## config.mk

```make
export PLATFORM = ihp-sg13g2
export DESIGN_NAME = audio_level_meter_led_driver
export DESIGN_NICKNAME = d
export VERILOG_FILES = /design/src/rtl/audio_level_meter_led_driver_pkg.sv /design/src/rtl/audio_level_meter_led_driver_phase_timer.sv /design/src/rtl/audio_level_meter_led_driver.sv
export SDC_FILE = /design/constraint.sdc
export NUM_CORES = 1
export LEC_CHECK = 0
export BUFFER_PORTS_ARGS = -buffer_cell sg13g2_buf_2
export CAP_MARGIN = 20
export CORE_UTILIZATION = 56
export DETAILED_ROUTE_END_ITERATION = 10
export PLACE_DENSITY_LB_ADDON = 0.08
export REMOVE_ABC_BUFFERS = 1
export SETUP_SLACK_MARGIN = 0.02
export SLEW_MARGIN = 20
export SYNTH_ARGS = -nofsm -noshare
export SYNTH_HDL_FRONTEND = slang
export SYNTH_HIERARCHICAL = 1
export SYNTH_SLANG_ARGS = --single-unit
```

## constraint.sdc

```tcl
create_clock -name clk -period 1.5 [get_ports clk]
set_clock_uncertainty 0.2 [all_clocks]
set_input_delay 0.075 -clock clk [delete_from_list [all_inputs] [get_ports clk]]
set_output_delay 0.075 -clock clk [all_outputs]
set_load 0.02 [all_outputs]
```

## src/rtl/audio_level_meter_led_driver_pkg.sv

```systemverilog
// Shared types for the LED chain driver: FSM state encoding and a small
// constant helper used to size the phase timer.
package audio_level_meter_led_driver_pkg;

  typedef enum logic [1:0] {
    IDLE     = 2'd0,
    SHIFT_LO = 2'd1,
    SHIFT_HI = 2'd2,
    LATCH    = 2'd3
  } led_state_e;

  function automatic int unsigned max_of(input int unsigned a, input int unsigned b);
    return (a > b) ? a : b;
  endfunction

endpackage

```

## src/rtl/audio_level_meter_led_driver_phase_timer.sv

```systemverilog
// Phase down-counter shared by every serial-clock half-period and by the
// latch pulse. Loading N-1 makes 'done' appear N cycles after the load edge.
module led_shift_phase_timer #(
  parameter int CNT_W = 2
) (
  input  logic             clk,
  input  logic             reset,
  input  logic             i_load,
  input  logic [CNT_W-1:0] i_load_val,
  output logic             o_done
);

  logic [CNT_W-1:0] cnt_q;
  logic [CNT_W-1:0] cnt_d;

  // Next count: reload on request, otherwise count down and park at zero.
  always_comb begin
    cnt_d = cnt_q;
    if (i_load) begin
      cnt_d = i_load_val;
    end else if (cnt_q != '0) begin
      cnt_d = cnt_q - CNT_W'(1);
    end
  end

  // Count register, cleared asynchronously so a reset abandons any phase.
  always_ff @(posedge clk or negedge reset) begin
    if (!reset) begin
      cnt_q <= '0;
    end else begin
      cnt_q <= cnt_d;
    end
  end

  assign o_done = (cnt_q == '0);

endmodule

```

## src/rtl/audio_level_meter_led_driver.sv

```systemverilog
// Serialises one bar pattern per handshake into a 74HC595-style LED chain:
// data is set up while o_sclk is low, sampled on its rising edge, and the
// whole frame is committed with a single o_latch pulse after the last bit.
module audio_level_meter_led_driver
  import audio_level_meter_led_driver_pkg::*;
#(
  parameter int WIDTH        = 32,
  parameter int CLK_DIV      = 4,
  parameter int LATCH_CYCLES = 2,
  parameter int MSB_FIRST    = 1,
  parameter int INVERT       = 0
) (
  input  logic             clk,
  input  logic             reset,
  input  logic             i_valid,
  output logic             i_ready,
  input  logic [WIDTH-1:0] i_array,
  output logic             o_sclk,
  output logic             o_sdata,
  output logic             o_latch
);

  localparam int CNT_W = $clog2(max_of(CLK_DIV, LATCH_CYCLES) + 1);
  localparam int BIT_W = $clog2(WIDTH);
  localparam logic [CNT_W-1:0] DIV_LOAD   = CNT_W'(CLK_DIV - 1);
  localparam logic [CNT_W-1:0] LATCH_LOAD = CNT_W'(LATCH_CYCLES - 1);
  localparam logic [BIT_W-1:0] LAST_BIT   = BIT_W'(WIDTH - 1);

  led_state_e        state_q, state_d;
  logic [WIDTH-1:0]  shreg_q, shreg_d;
  logic [BIT_W-1:0]  bit_cnt_q, bit_cnt_d;
  logic              ready_q, ready_d;
  logic              sclk_q, sclk_d;
  logic              sdata_q, sdata_d;
  logic              latch_q, latch_d;
  logic              tmr_load;
  logic [CNT_W-1:0]  tmr_val;
  logic              tmr_done;
  logic [WIDTH-1:0]  captured;

  // The bit that goes onto the wire next always sits at the head of the register.
  function automatic logic head_bit(input logic [WIDTH-1:0] v);
    return (MSB_FIRST != 0) ? v[WIDTH-1] : v[0];
  endfunction

  function automatic logic [WIDTH-1:0] advance(input logic [WIDTH-1:0] v);
    return (MSB_FIRST != 0) ? (v << 1) : (v >> 1);
  endfunction

  assign captured = (INVERT != 0) ? ~i_array : i_array;

  led_shift_phase_timer #(
    .CNT_W(CNT_W)
  ) u_phase_timer (
    .clk       (clk),
    .reset     (reset),
    .i_load    (tmr_load),
    .i_load_val(tmr_val),
    .o_done    (tmr_done)
  );

  // Next-state and next-output logic for the frame sequencer.
  always_comb begin
    state_d   = state_q;
    shreg_d   = shreg_q;
    bit_cnt_d = bit_cnt_q;
    ready_d   = ready_q;
    sclk_d    = sclk_q;
    sdata_d   = sdata_q;
    latch_d   = latch_q;
    tmr_load  = 1'b0;
    tmr_val   = DIV_LOAD;
    case (state_q)
      IDLE: begin
        ready_d = 1'b1;
        sclk_d  = 1'b0;
        sdata_d = 1'b0;
        latch_d = 1'b0;
        if (i_valid && ready_q) begin
          shreg_d   = captured;
          bit_cnt_d = '0;
          ready_d   = 1'b0;
          sdata_d   = head_bit(captured);
          tmr_load  = 1'b1;
          state_d   = SHIFT_LO;
        end
      end
      SHIFT_LO: begin
        if (tmr_done) begin
          sclk_d   = 1'b1;
          tmr_load = 1'b1;
          state_d  = SHIFT_HI;
        end
      end
      SHIFT_HI: begin
        if (tmr_done) begin
          sclk_d   = 1'b0;
          tmr_load = 1'b1;
          if (bit_cnt_q == LAST_BIT) begin
            latch_d = 1'b1;
            tmr_val = LATCH_LOAD;
            state_d = LATCH;
          end else begin
            shreg_d   = advance(shreg_q);
            bit_cnt_d = bit_cnt_q + BIT_W'(1);
            sdata_d   = head_bit(advance(shreg_q));
            state_d   = SHIFT_LO;
          end
        end
      end
      LATCH: begin
        if (tmr_done) begin
          latch_d = 1'b0;
          ready_d = 1'b1;
          sdata_d = 1'b0;
          state_d = IDLE;
        end
      end
      default: begin
        state_d = IDLE;
      end
    endcase
  end

  // State, datapath and registered pin drivers; reset drops everything at once.
  always_ff @(posedge clk or negedge reset) begin
    if (!reset) begin
      state_q   <= IDLE;
      shreg_q   <= '0;
      bit_cnt_q <= '0;
      ready_q   <= 1'b0;
      sclk_q    <= 1'b0;
      sdata_q   <= 1'b0;
      latch_q   <= 1'b0;
    end else begin
      state_q   <= state_d;
      shreg_q   <= shreg_d;
      bit_cnt_q <= bit_cnt_d;
      ready_q   <= ready_d;
      sclk_q    <= sclk_d;
      sdata_q   <= sdata_d;
      latch_q   <= latch_d;
    end
  end

  assign i_ready = ready_q;
  assign o_sclk  = sclk_q;
  assign o_sdata = sdata_q;
  assign o_latch = latch_q;

endmodule

```

## ihp-sg13g2_excerpts/config.mk

```make
# From ihp-sg13g2/config.mk (excerpt)
# The design's config.mk overrides what is set with ?=.
export DONT_USE_CELLS += \
sg13g2_lgcp_1 \
sg13g2_sighold \
sg13g2_slgcp_1 \
sg13g2_dfrbp_2
export MIN_ROUTING_LAYER    ?= Metal2
export MAX_ROUTING_LAYER    ?= Metal5
```

## ihp-sg13g2_excerpts/tech.lef

```lef
# From ihp-sg13g2/lef/sg13g2_tech.lef (excerpt)
LAYER Metal1
  TYPE ROUTING ;
  DIRECTION HORIZONTAL ;
  PITCH 0.42 ;
  WIDTH 0.16 ;
END Metal1
LAYER Metal2
  TYPE ROUTING ;
  DIRECTION VERTICAL ;
  PITCH 0.48 ;
  WIDTH 0.20 ;
END Metal2
LAYER Metal3
  TYPE ROUTING ;
  DIRECTION HORIZONTAL ;
  PITCH 0.42 ;
  WIDTH 0.20 ;
END Metal3
LAYER Metal4
  TYPE ROUTING ;
  DIRECTION VERTICAL ;
  PITCH 0.48 ;
  WIDTH 0.20 ;
END Metal4
LAYER Metal5
  TYPE ROUTING ;
  DIRECTION HORIZONTAL ;
  PITCH 0.42 ;
  WIDTH 0.20 ;
END Metal5
# From ihp-sg13g2/lef/sg13g2_stdcell.lef (excerpt)
SITE CoreSite
  CLASS CORE ;
  SIZE 0.48 BY 3.78 ;
END CoreSite
```

## ihp-sg13g2_excerpts/setRC.tcl

```tcl
# From ihp-sg13g2/setRC.tcl (excerpt)
# Resistance in kohm and capacitance in pF, per um of wire. Final timing uses extracted values instead.
set_layer_rc -layer Metal2 -resistance 2.53519E-03 -capacitance 1.69121E-04
set_layer_rc -layer Metal3 -resistance 1.54329E-03 -capacitance 1.82832E-04
set_layer_rc -layer Metal4 -resistance 6.31424E-04 -capacitance 1.66454E-04
set_layer_rc -layer Metal5 -resistance 6.84051E-04 -capacitance 8.57431E-05
set_wire_rc -signal -resistance 2.07259E-03 -capacitance 1.73072E-04
set_wire_rc -clock -resistance 2.48603E-03 -capacitance 1.44812E-04
```

## ihp-sg13g2_excerpts/cells.lib

```liberty
/* Parts of the Liberty data used for synthesis and timing (excerpt, values as in the source). It
   holds, for a selection of cell families, the type with the most instances after synthesis (run
   1). Some cells of the worst setup path after synthesis (run 1) are included. Delay tables are
   given for some arcs of that path. Of an arc's conditions, only those that set its delay on the
   path are kept. Other cells, attributes and tables are omitted. */
/* ihp-sg13g2/lib/sg13g2_stdcell_typ_1p20V_25C.lib */
library (sg13g2_stdcell_typ_1p20V_25C) {
  delay_model : table_lookup;
  capacitive_load_unit (1,pf);
  leakage_power_unit : "1pW";
  time_unit : "1ns";
  voltage_unit : "1V";
  nom_temperature : 25;
  nom_voltage : 1.2;
  operating_conditions (sg13g2_stdcell_typ_1p20V_25C) {
    process : 1;
    temperature : 25;
    voltage : 1.2;
  }
  lu_table_template (TIMING_DELAY_7x7ds1) {
    variable_1 : input_net_transition;
    variable_2 : total_output_net_capacitance;
  }
  cell (sg13g2_a22oi_1) {
    area : 10.8486;
    pin (Y) {
      direction : "output";
      function : "!((A1*A2)+(B1*B2))";
      timing () {
        related_pin : "A1";
        timing_sense : negative_unate;
        timing_type : combinational;
        when : "(A2 * B1)";
        cell_fall (TIMING_DELAY_7x7ds1) {
          index_1 ("0.0186, 0.0966, 0.174, 0.3294, 0.6408, 1.263, 2.5074");
          index_2 ("0.001, 0.0234, 0.039, 0.0648, 0.108, 0.18, 0.3");
          values ( \
            "0.0444888, 0.13967, 0.203851, 0.309468, 0.486088, 0.779738, 1.26916", \
            "0.0760862, 0.181709, 0.246306, 0.351995, 0.528418, 0.822452, 1.31172", \
            "0.0964667, 0.219119, 0.286968, 0.394017, 0.570446, 0.864198, 1.35382", \
            "0.125164, 0.278817, 0.357611, 0.473245, 0.653671, 0.947439, 1.43627", \
            "0.165257, 0.368365, 0.467166, 0.605635, 0.80794, 1.11461, 1.60538", \
            "0.218782, 0.495993, 0.626001, 0.805434, 1.05386, 1.40935, 1.93562", \
            "0.289321, 0.667657, 0.847273, 1.08691, 1.41549, 1.86299, 2.49097" \
          );
        }
      }
    }
    pin (A1) {
      direction : "input";
      capacitance : 0.00310361;
      rise_capacitance : 0.00308057;
      fall_capacitance : 0.00312665;
    }
    pin (A2) {
      direction : "input";
      capacitance : 0.00309569;
      rise_capacitance : 0.00314706;
      fall_capacitance : 0.00304433;
    }
    pin (B1) {
      direction : "input";
      capacitance : 0.00303787;
      rise_capacitance : 0.00317505;
      fall_capacitance : 0.0029007;
    }
    pin (B2) {
      direction : "input";
      capacitance : 0.00301539;
      rise_capacitance : 0.00307879;
      fall_capacitance : 0.002952;
    }
  }
  cell (sg13g2_dfrbpq_1) {
    area : 48.9888;
    cell_leakage_power : 510.516;
    pin (Q) {
      direction : "output";
      function : "IQ";
      timing () {
        related_pin : "CLK";
        timing_sense : non_unate;
        timing_type : rising_edge;
        cell_fall (TIMING_DELAY_7x7ds1) {
          index_1 ("0.0186, 0.0966, 0.174, 0.3294, 0.6408, 1.263, 2.5074");
          index_2 ("0.001, 0.0234, 0.039, 0.0648, 0.108, 0.18, 0.3");
          values ( \
            "0.154285, 0.209118, 0.243731, 0.300859, 0.396453, 0.555453, 0.820278", \
            "0.191894, 0.246853, 0.281603, 0.338701, 0.434144, 0.593605, 0.857955", \
            "0.217177, 0.272107, 0.306819, 0.363899, 0.459339, 0.618299, 0.883161", \
            "0.253708, 0.308658, 0.343414, 0.400468, 0.495945, 0.654813, 0.919667", \
            "0.304544, 0.359502, 0.394272, 0.451322, 0.546755, 0.705678, 0.97054", \
            "0.373717, 0.428682, 0.463415, 0.520528, 0.615938, 0.774976, 1.03977", \
            "0.460282, 0.51517, 0.549932, 0.607023, 0.702482, 0.861511, 1.12629" \
          );
        }
      }
    }
    pin (CLK) {
      direction : "input";
      capacitance : 0.00276968;
      rise_capacitance : 0.00296935;
      fall_capacitance : 0.00253673;
    }
    pin (D) {
      direction : "input";
      capacitance : 0.00141962;
      rise_capacitance : 0.00140953;
      fall_capacitance : 0.00142972;
    }
    pin (RESET_B) {
      direction : "input";
      capacitance : 0.00508666;
      rise_capacitance : 0.00509659;
      fall_capacitance : 0.00507838;
    }
    ff (IQ,IQN) {
      clear : "RESET_B'";
      clocked_on : "CLK";
      next_state : "D";
    }
  }
  cell (sg13g2_mux2_1) {
    area : 18.144;
    cell_leakage_power : 246.339;
    pin (X) {
      direction : "output";
      function : "(!S*A0)+(S*A1)";
    }
    pin (A0) {
      direction : "input";
      capacitance : 0.00278055;
      rise_capacitance : 0.00282301;
      fall_capacitance : 0.00273808;
    }
    pin (A1) {
      direction : "input";
      capacitance : 0.00288461;
      rise_capacitance : 0.0029269;
      fall_capacitance : 0.00284232;
    }
    pin (S) {
      direction : "input";
      capacitance : 0.00505031;
      rise_capacitance : 0.00509659;
      fall_capacitance : 0.00500403;
    }
  }
  cell (sg13g2_o21ai_1) {
    area : 9.072;
    cell_leakage_power : 126.64;
    pin (Y) {
      direction : "output";
      function : "!((A1+A2)*B1)";
    }
    pin (A1) {
      direction : "input";
      capacitance : 0.00337155;
      rise_capacitance : 0.00346418;
      fall_capacitance : 0.00327892;
    }
    pin (A2) {
      direction : "input";
      capacitance : 0.0033406;
      rise_capacitance : 0.00352754;
      fall_capacitance : 0.00315366;
    }
    pin (B1) {
      direction : "input";
      capacitance : 0.00320963;
      rise_capacitance : 0.00329962;
      fall_capacitance : 0.00311964;
    }
  }
}
```

## Word-level counts from Yosys, hierarchy flattened

Cells that the tools add are included.
Widths: inputs -> output; s select.

- Register bits after elaboration: 45
- Logic and storage cells: 70
- Input port bits: 35
- Output and inout port bits: 4
- ROM bits: 0
- Memory bits (writable): 0
- Latch bits: 0
- Memories kept: 0

- Shift operators: 0
- Reduce and logical (&&, ||, !) cells: 16
- Equality and inequality tests: 10
- Div/mod/pow operators: 0
- Multiply operators: 0
- Magnitude comparators: 0
- Add/subtract/negate cells: 2
- Muxes and demuxes: 34
- Bitwise logic cells: 0

Operators by type and width:

| cell | number |
|---|---|
| $mux 31 | 3 |
| $pmux 31 s2 | 1 |
| $mux 2 | 8 |
| $reduce_and 4->1 | 4 |
| $mux 5 | 3 |
| $ne 2x2->1 const B | 6 |
| $mux 1 | 10 |
| $pmux 5 s2 | 1 |
| $pmux 1 s3 | 3 |
| $reduce_bool 3->1 | 3 |
| $pmux 2 s4 | 1 |
| $mux 3 | 2 |
| $reduce_bool 2->1 | 3 |
| $add 5x1->5 const B | 1 |
| $eq 5x5->1 const B | 1 |
| $eq 2x2->1 const B | 2 |
| $pmux 1 s2 | 2 |
| $logic_not 3->1 | 1 |
| $reduce_and 3->1 | 1 |
| $sub 3x1->3 const B | 1 |
| $eq 2x1->1 const B | 1 |
| $logic_not 2->1 | 1 |
| $reduce_and 2->1 | 1 |
| $reduce_or 2->1 | 1 |
| $logic_and 1x1->1 | 1 |

## Longest topological paths before layout

Gate-level depths: netlist (run 1).

- Depth after elaboration: 5
- Mapped depth: 7

## Modules after synthesis

The synthesis (run 1) kept the hierarchy.

By module, submodules not included:

| module | seq. area each (µm²) | instances | area each (µm²) | cells each |
|---|---|---|---|---|
| audio_level_meter_led_driver | 2057.5 | 1 | 3864.6 | 176 |
| led_shift_phase_timer | 147.0 | 1 | 264.9 | 15 |

## Worst setup path before layout (run 1)

No wires, ideal clock.

- Path kind: register to register
- Start: reg u_phase_timer.cnt_q[0]
- End: reg shreg_q[10]
- Stages on the path, launching flop included: 7
- Slack: 182 ps
- Data required time: 1178 ps
- Setup time: 122 ps
- Arrival time: 996 ps
- Cells stage by stage: dfrbpq_1 nor3_1 buf_4 a22oi_1 nor2_2 buf_8 mux2_1

- Cells in the longest elaborated chain, start to end: 3

Ends and longest elaborated chain:

| item | RTL line | RTL |
|---|---|---|
| start: declaration | audio_level_meter_led_driver_phase_timer.sv:13 | `logic [CNT_W-1:0] cnt_q;` |
| start signal: assignment | audio_level_meter_led_driver_phase_timer.sv:31 | `cnt_q <= cnt_d;` |
| $logic_not 3->1 | audio_level_meter_led_driver_phase_timer.sv:35 | `assign o_done = (cnt_q == '0);` |
| via tmr_done | audio_level_meter_led_driver.sv:38 | `logic tmr_done;` |
| $ne 2x2->1 (no source line) | -- |  |
| $reduce_and 4->1 (no source line) | -- |  |
| end signal: assignment | audio_level_meter_led_driver.sv:137 | `shreg_q <= shreg_d;` |
| end: declaration | audio_level_meter_led_driver.sv:30 | `logic [WIDTH-1:0] shreg_q, shreg_d;` |

The timed path passes the listed nets, and every way through them passes these cells.
A chain may end at the register's enable or synchronous reset.

## Worst setup path in the final report (run 1)

- Start: reg state_q[1]
- End: reg shreg_q[5]

- Cells in the longest elaborated chain, start to end: 3

Ends and longest elaborated chain:

| item | RTL line | RTL |
|---|---|---|
| start: declaration | audio_level_meter_led_driver.sv:29 | `led_state_e state_q, state_d;` |
| start signal: assignment | audio_level_meter_led_driver.sv:136 | `state_q <= state_d;` |
| $eq 2x2->1 / $logic_not 2->1 (equally long branches) | audio_level_meter_led_driver.sv:73 | `case (state_q)` |
| $ne 2x2->1 (no source line) / $reduce_bool 2->1 (equally long branches) | -- |  |
| $reduce_and 4->1 (no source line) | -- |  |

Parallel ways exist; a longest one is shown, timed or not.

## Cells and area after synthesis (run 1), for the excerpt's cell types

Cells by type:

| library cell | number | area (µm²) |
|---|---|---|
| mux2_1 | 59 | 1070.5 |
| dfrbpq_1 | 45 | 2204.5 |
| o21ai_1 | 16 | 145.2 |
| a22oi_1 | 2 | 21.7 |
| other types (23) | 69 | 687.7 |
| total | 191 | 4129.5 |

## Cell delays on the worst setup path before layout (run 1)

No wires, ideal clock.

- Path kind: register to register
- Clock arrival at the launching flip-flop: 0.0000 ns

Arcs:

| library cell | arc | edge in and out | input transition (ns) | fanout | load capacitance (pF) | arc delay (ns) |
|---|---|---|---|---|---|---|
| dfrbpq_1 | CLK->Q | rise->fall | 0.0000 | 5 | 0.0210 | 0.1944 |
| nor3_1 | A->Y | fall->rise | 0.0720 | 1 | 0.0039 | 0.1198 |
| buf_4 | A->X | rise->rise | 0.0925 | 10 | 0.0288 | 0.1334 |
| a22oi_1 | A1->Y | rise->fall | 0.0480 | 2 | 0.0090 | 0.0917 |
| nor2_2 | A->Y | fall->rise | 0.0821 | 5 | 0.0363 | 0.1693 |
| buf_8 | A->X | rise->rise | 0.1667 | 10 | 0.0510 | 0.1363 |
| mux2_1 | S->X | rise->fall | 0.0446 | 1 | 0.0014 | 0.1510 |

- Arrival time: 0.9958 ns
- Data required time: 1.1782 ns
- Slack: 0.1824 ns

==> flow_summary.json, run 1 <==
{
  "p_leak_nw": 160,
  "placementRows": 22,
  "dp_cells": 243,
  "grt_overflow": 0,
  "coreArea_um2": 7110,
  "io_pins": 39,
  "critPathMaxStageDelay_ns": 0.25,
  "htree_levels": 3,
  "fin_cells": 290,
  "ys_ff_latch": 45,
  "synth_warnings": 4,
  "finalSetupViolations": 0,
  "grt_use_metal3_pct": 10.3,
  "drt_first_pass_iters": 4,
  "vdd_drop_max_uv": 5080,
  "crit_path_start_kind": "flop",
  "dieArea_um2": 14600,
  "finalWorstSetupSlack_ns": 0.100,
  "fill_cells": 283,
  "cts_tree": "built",
  "synth_area_um2": 4130,
  "io_buffers": 38,
  "max_freq_ghz": 0.714,
  "clock-sinks": 45,
  "grt_util_metal2_pct": 19.3,
  "wl_metal4_um": 320,
  "worst_slew_pin_slew_ns": 0.235,
  "die_h_um": 121,
  "synth_flop_cell": "dfrbpq_1",
  "post-route-period-util_pct": 93.3,
  "root_buffer": "buf_4",
  "placed_cell_area_um2": 4590,
  "synth.distinct_cells": 27,
  "use_metal4_pct": 0.131,
  "nets": 324,
  "maxCapViolCount": 0,
  "dpl_worst_slack_ns": 0.0898,
  "wl_mm": 7.13,
  "fin_tns_setup_ns": 0,
  "regArea_um2": 2200,
  "grtUsageTotal_pct": 7.15,
  "viasPerCell": 6.04,
  "taps": 0,
  "worst-setup-path-type": "flop to flop",
  "metal2Wirelength_mm": 3.91,
  "period_minus_slack_ns": 1.40,
  "grt_pass1_wl_mm": 11.4,
  "post_synth_inst_count": 191,
  "yosysTopAreaCell": "dfrbpq_1",
  "antenna_found_initial": 0,
  "yosys-top-cells-area": "dfrbpq_1 53%, mux2_1 26%, o21ai_1 3.5%",
  "avgSynthCellArea_um2": 21.6,
  "required_ns": 1.41,
  "routed-via-count": 1751,
  "clock_latency_ns": 0.22,
  "drtIter0Drc": 122,
  "cp_cell_sequence": "nor2b_2 -> a22oi_1 -> nor2_2 -> buf_1 -> buf_8 -> mux2_1",
  "hpwlAfterDp_mm": 5.17,
  "grt_max_degree": 9,
  "grt_most_used_layer": "Metal2",
  "synth_common_cells": "59 x mux2_1, 45 x dfrbpq_1, 16 x o21ai_1, 12 x nand2_1, 6 x inv_1",
  "drv_fanout": 0,
  "outcome": "completed",
  "multi_input_area_um2": 1740,
  "drive_gt1_share_pct": 22.4,
  "grt_pass1_vias": 1812,
  "antenna_left": 0,
  "syn_to_final_growth_pct": 28.6,
  "fin_util_pct": 74.7,
  "p_total_mw": 4.59,
  "start_util_pct": 58.1,
  "path_clk_slew_ns": 0.05,
  "rsz0062_at_grt": "no",
  "wl_metal3_mm": 2.89,
  "drc": 0,
  "final_max_slew_viol_count": 0,
  "ys_seq_area_share_pct": 53.4,
  "fin_area_um2": 5310,
  "die_x_um": 121,
  "num_antenna_cells": 0,
  "gp_congestion": 0.473,
  "cp_max_fo": 8,
  "hp-class": "flop to flop",
  "cp.arrival_ns": 1.31,
  "hold_viol_final": 0,
  "max_slew_margin_pct": 90.6,
  "cts_max_path_buffers": 2,
  "yosysTopAreaCellShare_pct": 53.4,
  "pwr_density_cell_nw_per_um2": 865,
  "synth.most_common_cell": "mux2_1",
  "cp-end-kind": "flop",
  "wl_per_cell_um": 24.6,
  "cts-buffers-inserted": 9,
  "hold_ws_ns": 0.115,
  "slowest_stage": "dfrbpq_1"
}
-- metal layers --
metal	share of wire, %	up-vias
Metal5	0.084	-
Metal4	4.5	3
Metal3	41	61
Metal2	55	783
Metal1	-	904
-- worst paths after layout --
check,from,to,slack [ns],cells after the start
hold reg to reg,o_latch,o_latch,0.11,2
hold / removal,o_latch,o_latch,0.11,2
setup / recovery,state_q[1],shreg_q[5],0.10,6
setup reg to reg,state_q[1],shreg_q[5],0.10,6
min in group asynchronous,reset,shreg_q[21],0.26,2
max in group asynchronous,reset,shreg_q[14],0.46,4
-- flip-flops by register name, summed over array words and instances (netlist names) --
register / flops
shreg_q: 31
bit_cnt_q: 5
u_phase_timer/cnt_q: 3
state_q: 2
i_ready: 1
o_latch: 1
o_sclk: 1
o_sdata: 1
-- placed cells by master, fill, tap and decap left out, types with 2 or more instances in the layout --
| master | n |
|---|---|
| o21ai_1 | 16 |
| a22oi_1 | 2 |
| dlygate4sd3_1 | 34 |
| a21o_1 | 5 |
| buf_4 | 12 |
| nand3_1 | 2 |
| nand2_1 | 12 |
| inv_1 | 9 |
| mux2_1 | 59 |
| nor2_2 | 3 |
| buf_8 | 4 |
| nor3_2 | 3 |
| nor3_1 | 3 |
| nor2b_1 | 2 |
| buf_1 | 13 |
| or2_1 | 2 |
| dfrbpq_1 | 45 |
| and2_1 | 3 |
| buf_2 | 42 |
| a21oi_1 | 5 |
| nor2_1 | 3 |
| nand2b_1 | 5 |
-- what timing repair did --
action | CTS | global route
hold buffers | 34 | 0
setup endpoints to repair | 0 | 3
setup buffers | 0 | 1
hold endpoints to repair | 38 | 0
gates resized for setup | 0 | 1
-- power by group --
group | internal (mW) | total [mW] | switching [mW]
registers | 2.37 | 2.60 | 0.229
logic | 0.933 | 1.51 | 0.578
clock network | 0.226 | 0.486 | 0.259
total | 3.53 | 4.59 | 1.07
-- kinds of logic after synthesis --
kind of cell | Yosys count | synth area share [%]
mux | 59 | 25.9
flops | 45 | 53.4
simple gates | 42 | 9.40
compound gates | 28 | 6.68
buf+inv | 15 | 4.26
other cells | 2 | 0.352
-- layout make-up --
cell class,instances,share of cell area (%)
Clock buffer,9,2.46
Clock inverter,3,0.308
Inverter,6,0.615
Multi-Input combinational cell,129,32.8
Sequential cell,45,41.5
Tie cell,2,0.273
Timing Repair Buffer,96,22.0
-- critical path: cells and delay by family (launching register included) --
kind,cells,cell delay [ns]
AO/OA/AOI/OAI,1,0.12
multiplexers,1,0.16
buffers and inverters,2,0.27
AND/OR/NAND/NOR,2,0.27
flip-flops,1,0.25
(Power assumes the default switching activity.)
==> run 2: changes to the inputs <==
CORE_UTILIZATION = 45   (was 56)
==> run 2 against run 1 <==
Compared with the run above:
- sequential share of layout area rose by 0.19 points
- fmax rose by 1.7%
- die area rose by 17%
- clock power barely moved
- critical path depth did not move
- non-clock buffer count rose by 2
- global-route usage fell by 1.5 points
- flip-flop and latch count did not move
- critical path type unchanged
- critical endpoint is now shreg_q[25]
- largest cell class unchanged
- largest power group unchanged
==> flow_summary.json, run 2 (same netlist as run 1, synthesis figures left out) <==
{
  "period_minus_slack_ns": 1.38,
  "pwr_density_cell_nw_per_um2": 853,
  "vdd_drop_max_uv": 7760,
  "reg2reg_from": "state_q[1]",
  "syn_to_final_growth_pct": 28.0,
  "worst_slew_pin_slew_ns": 0.238,
  "clock-sinks": 45,
  "nets": 326,
  "hpwlAfterDp_mm": 5.09,
  "die_x_um": 131,
  "grt_pass1_vias": 1799,
  "routed-via-count": 1637,
  "htree_levels": 3,
  "cp.arrival_ns": 1.29,
  "layout_commonest_cell": "mux2_1",
  "p_leak_nw": 251,
  "fin_area_um2": 5290,
  "mostFrequentLayoutCells": "59 x mux2_1, 45 x dfrbpq_1, 42 x buf_2",
  "top_regs": "shreg_q: 31 flops, bit_cnt_q: 5 flops, u_phase_timer/cnt_q: 3 flops",
  "drtIter0Drc": 57,
  "gp_congestion": 0.477,
  "required_ns": 1.42,
  "clock_latency_ns": 0.23,
  "cp_max_fo": 5,
  "cts-buffers-inserted": 9,
  "worstHoldStart": "o_latch",
  "placed_cell_area_um2": 4580,
  "placementRows": 24,
  "p_total_mw": 4.51,
  "largest-register": "shreg_q",
  "r2r-end": "shreg_q[25]",
  "start_util_pct": 47.7,
  "max_freq_ghz": 0.726,
  "final_max_slew_viol_count": 0,
  "drc": 0,
  "drive_gt1_share_pct": 20.9,
  "die_h_um": 131,
  "hold_path_depth": 2,
  "post-route-period-util_pct": 91.8,
  "rsz0062_at_grt": "no",
  "coreArea_um2": 8670,
  "wl_mm": 6.89,
  "grt_overflow": 0,
  "viasPerCell": 5.61,
  "max_slew_margin_pct": 90.5,
  "root_buffer": "buf_4",
  "r2r_cells": 6,
  "sw_frac_of_total_pct": 22.7,
  "io_pins": 39,
  "finalSetupViolations": 0,
  "p_seq_share_pct": 57.4,
  "hold_viol_final": 0,
  "cts_tree": "built",
  "drv_fanout": 0,
  "worst-setup-path-type": "flop to flop",
  "drt_first_pass_iters": 4,
  "outcome": "completed",
  "finalWorstSetupSlack_ns": 0.123,
  "intPower_mw": 3.48,
  "cts_max_path_buffers": 2,
  "grt_pass1_wl_mm": 11.1,
  "grtUsageTotal_pct": 5.69,
  "taps": 0,
  "rrSetupSlack_ns": 0.12,
  "largest_reg_flops": 31,
  "p_clk_share_pct": 10.7,
  "crit_path_start_kind": "flop",
  "hold_end": "o_latch",
  "hp-class": "flop to flop",
  "share_comb_of_total_power_pct": 31.9,
  "p_sw_mw": 1.02,
  "antenna_left": 0,
  "num_antenna_cells": 0,
  "dieArea_um2": 17100,
  "maxCapViolCount": 0,
  "io_buffers": 38,
  "antenna_found_initial": 0,
  "wl_per_cell_um": 23.6,
  "grt_max_degree": 9,
  "path_clk_slew_ns": 0.05,
  "dpl_worst_slack_ns": 0.115,
  "cp-end-kind": "flop"
}
run 2: changes by cell type in the layout (fill, tap and decap cells not counted), sizes merged:
cell,delta
buf,+2
run 2: cell type report:
type | count | area [um^2]
Clock buffer | 9 | 131
Clock inverter | 3 | 16.3
Fill cell | 446 | 3380
Inverter | 6 | 32.7
Multi-Input combinational cell | 129 | 1740
Sequential cell | 45 | 2200
Tie cell | 2 | 14.5
Timing Repair Buffer | 98 | 1140
run 2: how the worst max path moves through the flow:
stage / start / endpoint / slack, ns
floorplan: state_q[0] / shreg_q[10] / -0.55
CTS: u_phase_timer/cnt_q[1] / shreg_q[23] / 0.10
global placement: u_phase_timer/cnt_q[0] / shreg_q[29] / 0.13
finish: state_q[1] / shreg_q[25] / 0.12
detailed placement: u_phase_timer/cnt_q[0] / shreg_q[18] / 0.11
global route: state_q[1] / shreg_q[29] / 0.03
run 2: worst max-delay path, stage by stage (launching register included):
cell and delay (ns):
dfrbpq_1 0.23, nor2b_2 0.17, a22oi_1 0.13, nor2_2 0.11
buf_8 0.10, buf_1 0.14, mux2_1 0.19
run 2: repair_timing:
item,in CTS,in global routing
hold buffers,34,0
gates resized for setup,0,1
setup endpoints to repair,0,5
endpoints found under the hold margin,40,0
setup buffers,0,0
run 2: stage by stage:
stage / TNS (ns) / std cells / hold slack, ns / utilization (%)
2_1_floorplan: -18.18 / 182 / -0.0294 / -
3_3_place_gp: 0 / 246 / 0.0467 / 52.8
3_5_place_dp: 0 / 246 / 0.0479 / 52.8
4_1_cts: 0 / 292 / 0.0948 / 60.9
5_1_grt: 0 / 292 / 0.102 / 61.0
6_report: 0 / 292 / 0.0897 / 61.0
run 2: power groups by stage:
stage	Combinational [mW]	Sequential, mW	Clock, mW
after detailed placement	1.39	2.60	0
after global placement	1.34	2.59	0
after global routing	1.56	2.63	0.545
after floorplan	1.05	2.55	0
after CTS	1.44	2.59	0.503
final	1.44	2.59	0.483
run 2: routing by layer:
layer / vias up / track usage, % / wire (um)
Metal5: - / 0 / 0
Metal4: 0 / 0.0547 / 65
Metal1: 906 / - / -
Metal2: 717 / 15.2 / 3920
Metal3: 14 / 8.44 / 2900
